--- config.mk ---
export PLATFORM = asap7
export DESIGN_NAME = mem_arbiter
export DESIGN_NICKNAME = d
export VERILOG_FILES = /design/src/rtl/cpu_types_pkg.sv /design/src/rtl/arb_streak_counter.sv /design/src/rtl/mem_arbiter.sv
export SDC_FILE = /design/constraint.sdc
export NUM_CORES = 1
export LEC_CHECK = 0
export BUFFER_PORTS_ARGS = -buffer_cell BUFx2_ASAP7_75t_R
export CAP_MARGIN = 5
export CORE_ASPECT_RATIO = 1.5
export CORE_MARGIN = 1
export CORE_UTILIZATION = 28
export CORNER = TC
export CTS_CLUSTER_DIAMETER = 25
export CTS_CLUSTER_SIZE = 8
export DETAILED_ROUTE_END_ITERATION = 10
export MAX_ROUTING_LAYER = M5
export PLACE_DENSITY = 0.8
export SYNTH_ARGS = -nofsm -noshare
export SYNTH_HDL_FRONTEND = slang
export SYNTH_SLANG_ARGS = --single-unit
--- constraint.sdc ---
# times in ps, capacitances in fF
create_clock -name CLK -period 224 [get_ports CLK]
set_input_delay 33.6 -clock CLK [delete_from_list [all_inputs] [get_ports CLK]]
set_output_delay 33.6 -clock CLK [all_outputs]
set_load 1 [all_outputs]
--- src/rtl/cpu_types_pkg.sv ---
// rtl/cpu_types_pkg.sv - shared CPU/memory types for the RAM arbiter
//
// Purpose: common word and RAM-handshake types plus the arbiter state
// encoding and its default streak limit.
// Contents:
//   word_t              32-bit data/address word
//   ramstate_t          RAM handshake status (FREE, BUSY, ACCESS, ERROR)
//   arb_state_t         arbiter grant state (IDLE, IGNT, DGNT, RETRY)
//   ARB_MAX_DSTREAK_DEF default number of back-to-back D grants while I waits
package cpu_types_pkg;

  typedef logic [31:0] word_t;

  typedef enum logic [1:0] {
    FREE   = 2'd0,
    BUSY   = 2'd1,
    ACCESS = 2'd2,
    ERROR  = 2'd3
  } ramstate_t;

  typedef enum logic [1:0] {
    IDLE  = 2'd0,
    IGNT  = 2'd1,
    DGNT  = 2'd2,
    RETRY = 2'd3
  } arb_state_t;

  localparam int ARB_MAX_DSTREAK_DEF = 4;

endpackage

--- src/rtl/arb_streak_counter.sv ---
// rtl/arb_streak_counter.sv - saturating up/clear counter for D-grant streaks
//
// Purpose: counts consecutive data completions that happened while a fetch
// was waiting; saturates at MAX, clear wins over increment.
// Ports:
//   clk    in  1  clock
//   rst    in  1  synchronous active-high reset
//   inc    in  1  count one more D completion
//   clr    in  1  return to zero
//   count  out W  current streak, never above MAX
module arb_streak_counter #(
  parameter int MAX = 4,
  parameter int W   = $clog2(MAX + 1)
) (
  input  logic         clk,
  input  logic         rst,
  input  logic         inc,
  input  logic         clr,
  output logic [W-1:0] count
);

  always_ff @(posedge clk) begin
    if (rst) begin
      count <= '0;
    end else if (clr) begin
      count <= '0;
    end else if (inc && (count != W'(MAX))) begin
      count <= count + 1'b1;
    end
  end

endmodule

--- src/rtl/mem_arbiter.sv ---
// rtl/mem_arbiter.sv - single-port RAM arbiter between fetch (I) and data (D)
//
// Purpose: grants the RAM to the data port first, but after MAX_DSTREAK data
// completions with a fetch waiting the next grant goes to the fetch. A grant
// is held until the RAM answers ACCESS; ERROR costs one RETRY cycle with the
// enables dropped, then the same grant is re-presented.
// Optional feature macro: MEM_ARB_STATS_EN adds completion/error counters.
// Ports:
//   CLK, RST            clock, synchronous active-high reset
//   iREN, iaddr         fetch request and word address
//   iwait, iload        fetch stall (0 only in completion cycle), fetch data
//   dREN, dWEN          data read / write request (dWEN wins if both)
//   daddr, dstore       data address and write data
//   dwait, dload        data stall (0 only in completion cycle), read data
//   ramREN, ramWEN      RAM enables
//   ramaddr, ramstore   RAM address and write data
//   ramload, ramstate   RAM read data and handshake status
//   igrants, dgrants,   (MEM_ARB_STATS_EN) completed I, completed D,
//   errcnt              ERROR responses; wrap at 2^STAT_W
module mem_arbiter
  import cpu_types_pkg::*;
#(
  parameter int MAX_DSTREAK = ARB_MAX_DSTREAK_DEF
`ifdef MEM_ARB_STATS_EN
  , parameter int STAT_W = 16
`endif
) (
  input  logic        CLK,
  input  logic        RST,
  input  logic        iREN,
  input  logic [31:0] iaddr,
  output logic        iwait,
  output logic [31:0] iload,
  input  logic        dREN,
  input  logic        dWEN,
  input  logic [31:0] daddr,
  input  logic [31:0] dstore,
  output logic        dwait,
  output logic [31:0] dload,
  output logic        ramREN,
  output logic        ramWEN,
  output logic [31:0] ramaddr,
  output logic [31:0] ramstore,
  input  logic [31:0] ramload,
  input  logic [1:0]  ramstate
`ifdef MEM_ARB_STATS_EN
  , output logic [STAT_W-1:0] igrants
  , output logic [STAT_W-1:0] dgrants
  , output logic [STAT_W-1:0] errcnt
`endif
);

  localparam int SW = $clog2(MAX_DSTREAK + 1);

  arb_state_t    state;
  logic          retry_d;   // which grant RETRY returns to
  ramstate_t     rs;
  logic          d_req;
  logic [SW-1:0] streak;
  logic          streak_full;
  logic          i_done;
  logic          d_done;
  logic          i_err;
  logic          d_err;

  assign rs          = ramstate_t'(ramstate);
  assign d_req       = dREN | dWEN;
  assign streak_full = (streak == SW'(MAX_DSTREAK));

  // A requester that has dropped its enable is treated as withdrawn, so a
  // late ACCESS/ERROR in that cycle is ignored. Reset abandons the access
  // without releasing the wait.
  assign i_done = !RST && (state == IGNT) && iREN  && (rs == ACCESS);
  assign d_done = !RST && (state == DGNT) && d_req && (rs == ACCESS);
  assign i_err  = !RST && (state == IGNT) && iREN  && (rs == ERROR);
  assign d_err  = !RST && (state == DGNT) && d_req && (rs == ERROR);

  arb_streak_counter #(
    .MAX (MAX_DSTREAK),
    .W   (SW)
  ) u_streak (
    .clk   (CLK),
    .rst   (RST),
    .inc   (d_done && iREN),
    .clr   (i_done || ((state == IDLE) && !iREN)),
    .count (streak)
  );

  always_ff @(posedge CLK) begin
    if (RST) begin
      state   <= IDLE;
      retry_d <= 1'b0;
    end else begin
      case (state)
        IDLE: begin
          if (d_req && !(iREN && streak_full)) begin
            state <= DGNT;
          end else if (iREN) begin
            state <= IGNT;
          end
        end
        IGNT: begin
          if (!iREN || i_done) begin
            state <= IDLE;
          end else if (i_err) begin
            state   <= RETRY;
            retry_d <= 1'b0;
          end
        end
        DGNT: begin
          if (!d_req || d_done) begin
            state <= IDLE;
          end else if (d_err) begin
            state   <= RETRY;
            retry_d <= 1'b1;
          end
        end
        RETRY: begin
          state <= retry_d ? DGNT : IGNT;
        end
        default: state <= IDLE;
      endcase
    end
  end

  always_comb begin
    ramREN   = 1'b0;
    ramWEN   = 1'b0;
    ramaddr  = '0;
    ramstore = '0;
    case (state)
      IGNT: begin
        ramREN  = iREN;
        ramaddr = iaddr;
      end
      DGNT: begin
        ramREN   = dREN & ~dWEN;
        ramWEN   = dWEN;
        ramaddr  = daddr;
        ramstore = dstore;
      end
      default: ;
    endcase
  end

  assign iwait = ~i_done;
  assign dwait = ~d_done;
  assign iload = i_done ? ramload : '0;
  assign dload = d_done ? ramload : '0;

`ifdef MEM_ARB_STATS_EN
  always_ff @(posedge CLK) begin
    if (RST) begin
      igrants <= '0;
      dgrants <= '0;
      errcnt  <= '0;
    end else begin
      if (i_done) igrants <= igrants + 1'b1;
      if (d_done) dgrants <= dgrants + 1'b1;
      if (i_err || d_err) errcnt <= errcnt + 1'b1;
    end
  end
`endif

endmodule
# Word-level counts from Yosys, hierarchy flattened
# Index checks and enable logic that the tools add are counted.
[op_classes]
add_sub_neg = 1
n_eq_ne = 14
n_mux = 19
bitwise = 5
reduce_logical = 25
[op_table]
columns = ["operator", "count"]
rows = [
  ["32-bit two-way mux", 3],
  ["32-bit one-hot mux with 2 select lines", 1],
  ["2-bit two-way mux", 7],
  ["1-bit logical AND", 13],
  ["3-bit by 2-bit != test with 1-bit output (second input constant)", 3],
  ["2-bit == test (second input constant)", 4],
  ["2-bit != test (second input constant)", 4],
  ["2-bit one-hot mux with 4 select lines", 1],
  ["1-bit two-way mux", 5],
  ["5-bit AND reduction", 1],
  ["1-bit zero test", 4],
  ["1-bit one-hot mux with 2 select lines", 2],
  ["3-bit by 1-bit adder with 3-bit output (second input constant)", 1],
  ["3-bit == test (second input constant)", 1],
  ["1-bit logical OR", 3],
  ["3-bit != test (second input constant)", 1],
  ["1-bit inverter", 3],
  ["3-bit AND reduction", 1],
  ["2-bit by 1-bit == test with 1-bit output (second input constant)", 1],
  ["2-bit zero test", 1],
  ["2-bit nonzero test", 1],
  ["2-bit OR reduction", 1],
  ["1-bit AND", 1],
  ["1-bit OR", 1],
]
[totals]
reg_bits = 6
input_bits = 135
output_inout_bits = 132
word_cells = 67

# Logic depth before layout (Yosys ltp)
# Gate-level depths: netlist (run 1).
[logic_depth]
depth_word = 7
depth_mapped = 6
depth_no_buf = 5

# By module
# A second synthesis (run 1) with hierarchy kept.
[hier_totals]
cells_unflattened = 211
hier_area_um2 = 21.301
[by_module_without_submodules]
columns = ["mod", "instances", "cells_each", "area_each_um2", "seq_area_each_um2"]
rows = [
  ["mem_arbiter", 1, 194, 19.246, 0.875],
  ["arb_streak_counter", 1, 17, 2.056, 0.875],
]

# Worst setup path before layout (run 1)
# OpenSTA, ideal clock, no wires.
[synth_timing]
path_kind = "register to output"
start = "register state[1]"
end = "output port iload[22]"
t_arrival_ps = 209.0
t_required_ps = 190.4
setup_slack_ps = -18.6
stages_incl_launch_ff = 6
n_path_buf = 1
cell_sequence = "DFFHQNx1 > INVx2 > OR3x1 > NOR2x1 > BUFx2 > AND2x2"
[synth_between]
elab_chain_len = 5
[synth_rtl]
columns = ["element", "line_no", "source"]
rows = [
  ["start, declared", "mem_arbiter.sv:55", "arb_state_t state;"],
  ["start signal, assigned", "mem_arbiter.sv:119", "state <= retry_d ? DGNT : IGNT;"],
  ["2-bit by 1-bit == test with 1-bit output", "mem_arbiter.sv:73", "assign i_done = !RST && (state == IGNT) && iREN && (rs == ACCESS);"],
  ["1-bit logical AND (3 in a row)", "mem_arbiter.sv:73", ""],
  ["32-bit two-way mux", "mem_arbiter.sv:148", "assign iload = i_done ? ramload : '0;"],
  ["end, declared", "mem_arbiter.sv:33", "output logic [31:0] iload,"],
]
# No other way between the ends.

# Final worst setup path (run 1)
[layout_timing]
start = "register state[1]"
end = "output port ramREN"
[layout_between]
elab_chain_len = 2
elab_cells_between_ends = 3
classes_between = "2 x eq/ne; 1 x mux"
[layout_rtl]
columns = ["element", "line_no", "source"]
rows = [
  ["2-bit == test / 2-bit by 1-bit == test with 1-bit output (equally long branches)", "mem_arbiter.sv:131", "case (state)"],
  ["1-bit one-hot mux with 2 select lines *", "mem_arbiter.sv:131", ""],
  ["end, declared", "mem_arbiter.sv:40", "output logic ramREN,"],
]
# Every way passes the cells marked *; elsewhere a longest branch is shown, timed or not.

==> results.json, run 1 <==
{
  "drv_cap": 0,
  "ys_seq_area_share_pct": 8.469,
  "synthCells": 207,
  "status": "finished, violations left",
  "routedWlPerCell_microns": 2.051,
  "n_fill_cell": 342,
  "ys_warn_count": 1,
  "area_growth_pct": 152.2,
  "wl_microns": 1196,
  "grt_util_all_layers_pct": 15.09,
  "place_ws_ps": -20.32,
  "clockRootBuffer": "BUFx2",
  "irDropWorstVdd_mv": 4.552,
  "htree_levels": 1,
  "rows": 38,
  "cp_max_fo": 6,
  "synth.area.top_cells": "AND2x2 (28%), AO22x1 (20%), AND3x1 (16%), DFFHQNx1 (8.5%), BUFx2 (6.7%)",
  "port_buffers": 266,
  "cts.reportedPaths.clkPinSlew_ps": 14,
  "switching_share_pct": 36.77,
  "p_seq_share_pct": 6.3,
  "avgViaCountPerCell": 5.911,
  "busiest_layer": "M2",
  "chipHeight_microns": 12.52,
  "drive_gt1_share_pct": 84.22,
  "cts_tree": "done",
  "die-width_microns": 9.013,
  "slew_headroom_pct": 82.87,
  "clkPwrFrac_pct": 3.7,
  "rrSetupSlack_ps": -41,
  "r2r_cells": 7,
  "clock_sinks": 6,
  "use_m4_pct": 6.816,
  "path_delay_family": "buffers and inverters",
  "grt_first_pass_wirelength_microns": 1646,
  "crit_path_end_kind": "output port",
  "antenna_cells": 0,
  "synth-async-reset-ratio_pct": 0,
  "startpoint": "state[1]",
  "avgSynthCellArea_sq_um": 0.09981,
  "hold_viol_final": 0,
  "path_depth": 7,
  "clock_latency_ps": 36,
  "drv_slew": 0,
  "cp_data_required_time_ps": 190,
  "synthTopCellsByCount": "AND2x2 (67), AND3x1 (37), AO22x1 (32)",
  "final-setup-viol-count": 138,
  "layout.nets": 644,
  "netlist_area_sq_um": 20.66,
  "overflow": 0,
  "start_kind": "register",
  "dp_cells": 550,
  "synth_ff_type": "DFFHQNx1",
  "finalWeightedCongestion": 0.6635,
  "first_pass_iters": 3,
  "initial_core_util_pct": 28.91,
  "crit_path_end": "ramREN",
  "grt_pass1_vias": 3459,
  "power.switching_mw": 0.2586,
  "utilization_pct": 72.91,
  "critPathKind": "register to output port",
  "grt_max_degree": 35,
  "drtAntennaViolNets": 0,
  "synth_top_area_share_pct": 28.37,
  "numCtsBuffers": 3,
  "coreArea_sq_um": 71.47,
  "path_buf_inv": 5,
  "cp_slowest_cell": "DFFHQNx1",
  "finalCritPeriodShare_pct": 124.9,
  "hold_buffers": 0,
  "r2r_start": "state[0]",
  "clockBufferDepth": 2,
  "slowest_delay_ps": 62,
  "io_pins": 267,
  "synth_top_area_cell": "AND2x2",
  "p_per_area_nw_per_um2": 13490,
  "setup_ws_ps": -55.88,
  "drc": 0,
  "worst_pin_slew_ps": 54.82,
  "synth_fp_nets": 342,
  "regToRegEndpoint": "u_streak.count[2]",
  "hold_class": "input port to register",
  "rsz0062_at_grt": "true",
  "p_leak_nw": 70.00,
  "final_cells": 583,
  "post-dp-hpwl_microns": 919.9,
  "synth_most_common_cell": "AND2x2",
  "violations": "setup timing",
  "num_vias": 3446,
  "intPower_mw": 0.4445,
  "m2_usage_pct": 23.40,
  "drtIter0Drc": 46,
  "worstPathCellList": "INVx2 > BUFx3 > BUFx12f > BUFx12f > AND2x6 > AO32x1 > BUFx3",
  "finalClockSkew_ps": 1.717,
  "max_freq_mhz": 3573,
  "gr-usage-m3_pct": 20.40,
  "synth_seq_cells": 6,
  "yosysUniqueCellTypes": 24,
  "min_period_ps": 279.9,
  "power_frac_comb_pct": 90.0,
  "fp.dieArea_sq_um": 112.8,
  "cp.arrival_ps": 246
}
-- how the worst min path moves through the flow --
stage / cells after the start / end / slack [ps] / from
finish: 4 / state[1] / 44 / RST
global route: 4 / state[1] / 45 / RST
CTS: 4 / state[1] / 42 / RST
detailed placement: 2 / u_streak.count[1] / 73 / u_streak.count[1]
global placement: 2 / u_streak.count[1] / 73 / u_streak.count[1]
floorplan: 2 / state[1] / 43 / RST
-- routing by layer --
metal  vias to the layer above  share of wire, %  wire length (microns)
M7                           -                 0                      0
M6                           0                 0                      0
M5                           0                12                    143
M4                         123                17                    198
M3                         342                40                    474
M2                        1652                32                    381
M1                        1329                 -                      -
-- power groups by stage --
stage	logic, mW	registers (mW)	clock network (mW)
after floorplan	0.228	0.0450	0
after global placement	0.403	0.0460	0
after detailed placement	0.407	0.0460	0
after CTS	0.562	0.0439	0.0253
after global routing	0.658	0.0444	0.0275
final	0.633	0.0443	0.0257
-- area by class of cell --
class                   instances  area (sq um)  area share (%)
well taps                      76         2.216           4.253
repair buffers                313         28.10           53.92
clock buffers                   3        0.2187          0.4197
multi-input cells             173         19.27           36.99
flip-flops and latches          6         1.750           3.358
inverters                      12        0.5540           1.063
-- through the flow --
step           setup TNS (ps)  hold WS [ps]  area, sq um  power [mW]
3_3_place_gp            -1559         72.55        43.51      0.4486
5_1_grt                 -7240         45.09        52.11      0.7296
2_1_floorplan          -240.0         43.04        21.65      0.2728
6_report                -6290         44.46        52.11      0.7031
4_1_cts                 -4730         42.14        49.03      0.6307
3_5_place_dp            -1722         73.01        43.51      0.4527
-- cells in the final DEF (no fill, tap or decap), drive strengths merged --
cell type / n
NOR2: 5
AND3: 37
NAND2: 4
AND2: 72
AOI21: 1
AO21: 2
AO22: 32
INV: 12
OR4: 2
OAI21: 1
AOI221: 1
DFFHQN: 6
XNOR2: 1
BUF: 316
AND4: 3
OR5: 1
AOI211: 1
OR3: 7
AO32: 2
OA211: 1
-- flip-flops by register name, indices dropped and copies added (netlist names) --
name            cells
retry_d             1
state               2
u_streak.count      3
-- what timing repair did --
action	4_1_cts	5_1_grt
setup buffers	11	8
cloned	9	4
resized for setup	132	67
hold endpoints to repair	0	0
endpoints found under the setup margin	135	137
pin swaps	18	18
-- tightest hold or removal path: stages --
cell    delay, ps
BUFx2          14
BUFx3          18
OR3x1          16
NOR2x1         11
-- logic make-up (layout without fill, tap and decap cells) --
logic type | Yosys count | in the layout | synth area share (%)
and+or+nand+nor | 127 | 131 | 54.83
DFF | 6 | 6 | 8.469
buffers and inverters | 32 | 328 | 10.02
AOI/OAI and AO/OA | 41 | 41 | 25.83
xor gates and xnor gates | 1 | 1 | 0.8469
No activity file was read; power rests on OpenSTA's default activity.
==> inputs of run 2 (changes only) <==
- CELL_PAD_IN_SITES_DETAIL_PLACEMENT: unset -> 1
- CELL_PAD_IN_SITES_GLOBAL_PLACEMENT: unset -> 1
- CORE_UTILIZATION: 28 -> 16
- PLACE_DENSITY: 0.8 -> 0.77
==> run 2 against run 1 <==
The flow still finishes with violations (setup timing). First-iteration DRC count is 39% higher. Flip-flop and latch count stayed put. Cell area is 5.0% lower. Clock-buffer cell count stayed put. Total power is 11% lower. Cell count is 2.1% higher. Critical path depth is 1 lower. Global-route usage is 5.1 points lower. Hold slack worse by 4.3 ps. Critical path type unchanged. Largest power group unchanged.
==> results.json, run 2 (same netlist as run 1, synthesis figures left out) <==
{
  "clockBufferDepth": 2,
  "power.total_mw": 0.6265,
  "drtAntennaViolNets": 0,
  "drc": 0,
  "post-dp-hpwl_microns": 1045,
  "m2_length_microns": 376,
  "clockRootBuffer": "BUFx4",
  "drv_cap": 0,
  "io_pins": 267,
  "clock_sinks": 6,
  "min_period_ps": 293.4,
  "chipHeight_microns": 15.92,
  "area_growth_pct": 139.6,
  "dp_cells": 576,
  "drive_gt1_share_pct": 77.48,
  "hp-start": "RST",
  "finalCritPeriodShare_pct": 131.0,
  "numCtsBuffers": 3,
  "crit_path_end_kind": "output port",
  "layout.nets": 630,
  "finalWeightedCongestion": 0.6378,
  "final-setup-viol-count": 137,
  "grt_util_all_layers_pct": 10.03,
  "fin_area_sq_um": 49.50,
  "coreArea_sq_um": 127.2,
  "clkPwrFrac_pct": 5.7,
  "top_register": "u_streak.count",
  "cp_slowest_cell": "DFFHQNx1",
  "p_leak_nw": 61.72,
  "wl_microns": 1275,
  "grt_pass1_vias": 3558,
  "final_cells": 595,
  "reg_top3": "u_streak.count (3), state (2), retry_d (1)",
  "fp.dieArea_sq_um": 179.5,
  "antenna_cells": 0,
  "finalClockSkew_ps": 1.230,
  "start_kind": "register",
  "avgViaCountPerCell": 5.543,
  "worstPathCellList": "BUFx3 > OR3x1 > NOR2x2 > BUFx6f > AND2x2 > BUFx2",
  "utilization_pct": 38.93,
  "p_seq_share_pct": 7.0,
  "cp_max_fo": 14,
  "drv_slew": 0,
  "r2r_start": "state[1]",
  "holdPathEnd": "state[1]",
  "setup_ws_ps": -69.35,
  "largest_reg_flops": 3,
  "slowest_delay_ps": 53,
  "die-width_microns": 11.28,
  "critPathKind": "register to output port",
  "routedWlPerCell_microns": 2.143,
  "worst_pin_slew_ps": 103.0,
  "dr_wl_m4_microns": 194,
  "r2r_cells": 7,
  "m3_length_microns": 557,
  "path_delay_family": "simple AND/OR/NAND/NOR gates",
  "final_common_cell": "BUFx2",
  "hold_class": "input port to register",
  "placed_cell_area_sq_um": 44.15,
  "irDropWorstVdd_mv": 3.570,
  "layout_common_cells": "BUFx2 (219), AND2x2 (52), BUFx3 (50)",
  "cts_tree": "done",
  "rows": 51,
  "intPower_mw": 0.3873,
  "initial_core_util_pct": 16.25,
  "num_vias": 3298,
  "overflow": 0,
  "cp_data_required_time_ps": 190,
  "finalSetupTns_ps": -7315,
  "hold_ws_ps": 40.12,
  "slew_headroom_pct": 67.82,
  "clock_latency_ps": 45,
  "place_ws_ps": -17.60,
  "power_frac_comb_pct": 87.3,
  "rrSetupSlack_ps": -30,
  "grt_first_pass_wirelength_microns": 1772,
  "min_path_cells": 4,
  "hold_viol_final": 0,
  "path_buf_inv": 3,
  "htree_levels": 1,
  "port_buffers": 266,
  "regToRegEndpoint": "u_streak.count[0]",
  "p_per_area_nw_per_um2": 12660,
  "drtIter0Drc": 64,
  "max_freq_mhz": 3409,
  "rsz0062_at_grt": "true",
  "status": "finished, violations left",
  "violations": "setup timing",
  "switching_share_pct": 38.18,
  "power.switching_mw": 0.2392,
  "cp.arrival_ps": 260,
  "cts.reportedPaths.clkPinSlew_ps": 12,
  "grt_max_degree": 35,
  "first_pass_iters": 2
}
[run 2: cell count changes in the layout (fill, tap and decap cells not counted)]
cell	delta
AO22x2	-30
AO22x1	+30
BUFx6f	-15
BUFx3	-23
BUFx4	+3
INVx2	-1
AND2x2	+6
AND2x4	-10
INVx1	+1
BUFx2	+23
BUFx4f	+2
[run 2: area by class of cell]
type                    instances  area (sq um)
fillers                       901         77.65
repair buffers                303         26.03
multi-input cells             169         17.90
well taps                     102         2.974
flip-flops and latches          6         1.750
inverters                      12        0.5395
clock buffers                   3        0.3062
[run 2: power by group through the flow]
stage	sequential, mW	combinational (mW)	clock, mW
detailed placement	0.0444	0.417	0
finish	0.0437	0.547	0.0359
global placement	0.0442	0.410	0
floorplan	0.0450	0.228	0
CTS	0.0435	0.507	0.0360
global route	0.0440	0.570	0.0373
[run 2: worst max-delay path by stage]
stage              from         to  depth (start not counted)
6_report       state[0]   iload[0]                          6
4_1_cts        state[0]  iload[30]                          6
2_1_floorplan  state[1]  iload[25]                          5
3_5_place_dp   state[0]  iload[30]                          6
5_1_grt        state[1]   iload[0]                          6
3_3_place_gp       dWEN  dload[27]                          7
[run 2: what timing repair did]
action                                  4_1_cts  5_1_grt
setup buffers                                 7        3
pin swaps                                     3       14
cloned                                        4        3
resized for setup                            69       44
hold buffers                                  0        0
endpoints found under the setup margin      137      137
[run 2: worst reg2reg max path, stage delays in order, from the launching register on]
cell,delay (ps)
DFFHQNx1,61
INVx2,17
OR3x1,30
NOR2x2,22
BUFx6f,28
BUFx3,22
AOI211x1,25
AND4x1,36
[run 2: layer usage]
layer  up-vias  track usage [%]  part of all wire, %
M7           -                -                    0
M6           0                -                    0
M5           0            4.089                   12
M4         126            4.425                   15
M3         305            15.79                   44
M2        1570            13.43                   29
M1        1297                -                    -
==> inputs of run 3 (changes only) <==
- CORE_UTILIZATION: 16 -> 17
- PLACE_DENSITY: 0.77 -> 0.8
- SYNTH_HIERARCHICAL: unset -> 1
- SYNTH_MINIMUM_KEEP_SIZE: unset -> 0
==> run 3 against run 2 <==
The flow still finishes with violations (setup timing). Flip-flop and latch count unchanged. First-iteration DRC count decreased by 55%. Total power decreased by 13%. Sequential power decreased by 3%. Cell area increased by 11%. Clock-buffer cell count unchanged. Clock skew decreased by 0.43 ps. Via count increased by 4.5%. Highest routed layer unchanged.
==> results.json, run 3 <==
{
  "clockBufferDepth": 2,
  "io_pins": 267,
  "antenna_cells": 0,
  "wl_microns": 1384,
  "final-setup-viol-count": 138,
  "p_leak_nw": 75.41,
  "routedWlPerCell_microns": 2.303,
  "min_path_cells": 3,
  "crit_path_end_kind": "output port",
  "drtAntennaViolNets": 0,
  "ys_warn_count": 33,
  "clockRootBuffer": "BUFx4",
  "num_vias": 3445,
  "clock_latency_ps": 45,
  "coreArea_sq_um": 122.5,
  "worst_pin_slew_ps": 53.41,
  "synth_most_common_cell": "AND2x2",
  "synth_top_area_share_pct": 28.34,
  "min_period_ps": 280.6,
  "synth_top_area_cell": "AND2x2",
  "finalClockSkew_ps": 0.8002,
  "yosysUniqueCellTypes": 30,
  "clock_sinks": 6,
  "drc": 0,
  "cts.reportedPaths.clkPinSlew_ps": 12,
  "finalWeightedCongestion": 0.6717,
  "synth.area.top_cells": "AND2x2 (28%), AO22x1 (20%), AND3x1 (15%), DFFHQNx1 (8.2%), BUFx2 (4.1%)",
  "rsz0062_at_grt": "true",
  "fp.dieArea_sq_um": 175.0,
  "final_cells": 601,
  "p_per_area_nw_per_um2": 9908,
  "drv_cap": 0,
  "power.total_mw": 0.5437,
  "grt_pass1_vias": 3556,
  "synth_fp_nets": 346,
  "synthCells": 211,
  "overflow": 0,
  "fin_area_sq_um": 54.88,
  "netlist_area_sq_um": 21.30,
  "drive_gt1_share_pct": 79.64,
  "top_register": "u_streak/count",
  "max_freq_mhz": 3564,
  "synth_seq_cells": 6,
  "hold_class": "input port to register",
  "post-dp-hpwl_microns": 1028,
  "drv_slew": 0,
  "htree_levels": 1,
  "cp_max_fo": 33,
  "ys_seq_area_share_pct": 8.214,
  "layout.nets": 638,
  "synthTopCellsByCount": "AND2x2 (69), AND3x1 (36), AO22x1 (32)",
  "violations": "setup timing",
  "place_ws_ps": -19.40,
  "first_pass_iters": 2,
  "setup_ws_ps": -56.57,
  "synth_ff_type": "DFFHQNx1",
  "avgSynthCellArea_sq_um": 0.1010,
  "placed_cell_area_sq_um": 43.97,
  "grt_max_degree": 36,
  "grt_first_pass_wirelength_microns": 1874,
  "initial_core_util_pct": 17.39,
  "area_growth_pct": 157.6,
  "slew_headroom_pct": 83.31,
  "largest_reg_flops": 3,
  "avgViaCountPerCell": 5.732,
  "status": "finished, violations left",
  "start_kind": "register",
  "chipHeight_microns": 15.71,
  "hold_ws_ps": 19.45,
  "synth-async-reset-ratio_pct": 0,
  "utilization_pct": 44.81,
  "numCtsBuffers": 3,
  "layout_common_cells": "BUFx2 (192), BUFx3 (51), BUFx6f (50)",
  "finalCritPeriodShare_pct": 125.3,
  "finalSetupTns_ps": -6214,
  "critPathKind": "register to output port",
  "hold_viol_final": 0,
  "cp_data_required_time_ps": 190,
  "irDropWorstVdd_mv": 3.575,
  "rows": 50,
  "final_common_cell": "BUFx2",
  "drtIter0Drc": 29,
  "grt_util_all_layers_pct": 10.92,
  "cts_tree": "done",
  "reg_top3": "u_streak/count (3), state (2), retry_d (1)",
  "port_buffers": 266,
  "dp_cells": 576,
  "cp.arrival_ps": 247,
  "rrSetupSlack_ps": -37,
  "r2r_cells": 9,
  "die-width_microns": 11.14
}
[run 3: report_power, final]
| part | switching [mW] | total, mW | internal (mW) |
|---|---|---|---|
| sequential | 0.00412 | 0.0423 | 0.0382 |
| combinational | 0.184 | 0.466 | 0.282 |
| clock | 0.0119 | 0.0357 | 0.0239 |
| total | 0.200 | 0.544 | 0.344 |
[run 3: worst paths after layout]
| path | start | to |
|---|---|---|
| max | state[1] | ramaddr[7] |
| min | RST | state[0] |
| max reg2reg | state[0] | u_streak/count[2] |
| min reg2reg | retry_d | retry_d |
[run 3: logic make-up (layout without fill, tap and decap cells)]
logic type	Yosys count	after routing	synth area share [%]
flops	6	6	8.214
buf+inv	36	322	12.05
simple gates	123	127	52.16
compound gates	46	46	27.58
[run 3: final cells by class]
type                    instances  area [sq um]
fillers                       870         67.59
repair buffers                303         28.37
multi-input cells             173         20.69
well taps                     100         2.916
flip-flops and latches          6         1.750
inverters                      16        0.8456
clock buffers                   3        0.3062
[run 3: critical path, cell delays in order (launching register included)]
cell	delay, ps
DFFHQNx1	62
BUFx3	28
AND2x4	25
BUFx12f	23
AO22x1	33
BUFx2	21
[run 3: layer usage]
metal,global-route usage (%),wire length [microns],vias up
M1,-,-,1325
M3,15.90,582,368
M7,-,0,-
M2,14.79,437,1659
M5,2.752,82,0
M4,7.997,282,93
M6,-,0,0
[run 3: what timing repair did]
| action | CTS | global route |
|---|---|---|
| gates cloned | 9 | 4 |
| resized for setup | 107 | 102 |
| endpoints found under the setup margin | 135 | 137 |
| hold buffers | 0 | 0 |
| setup buffers | 6 | 5 |
| pin swaps | 25 | 24 |
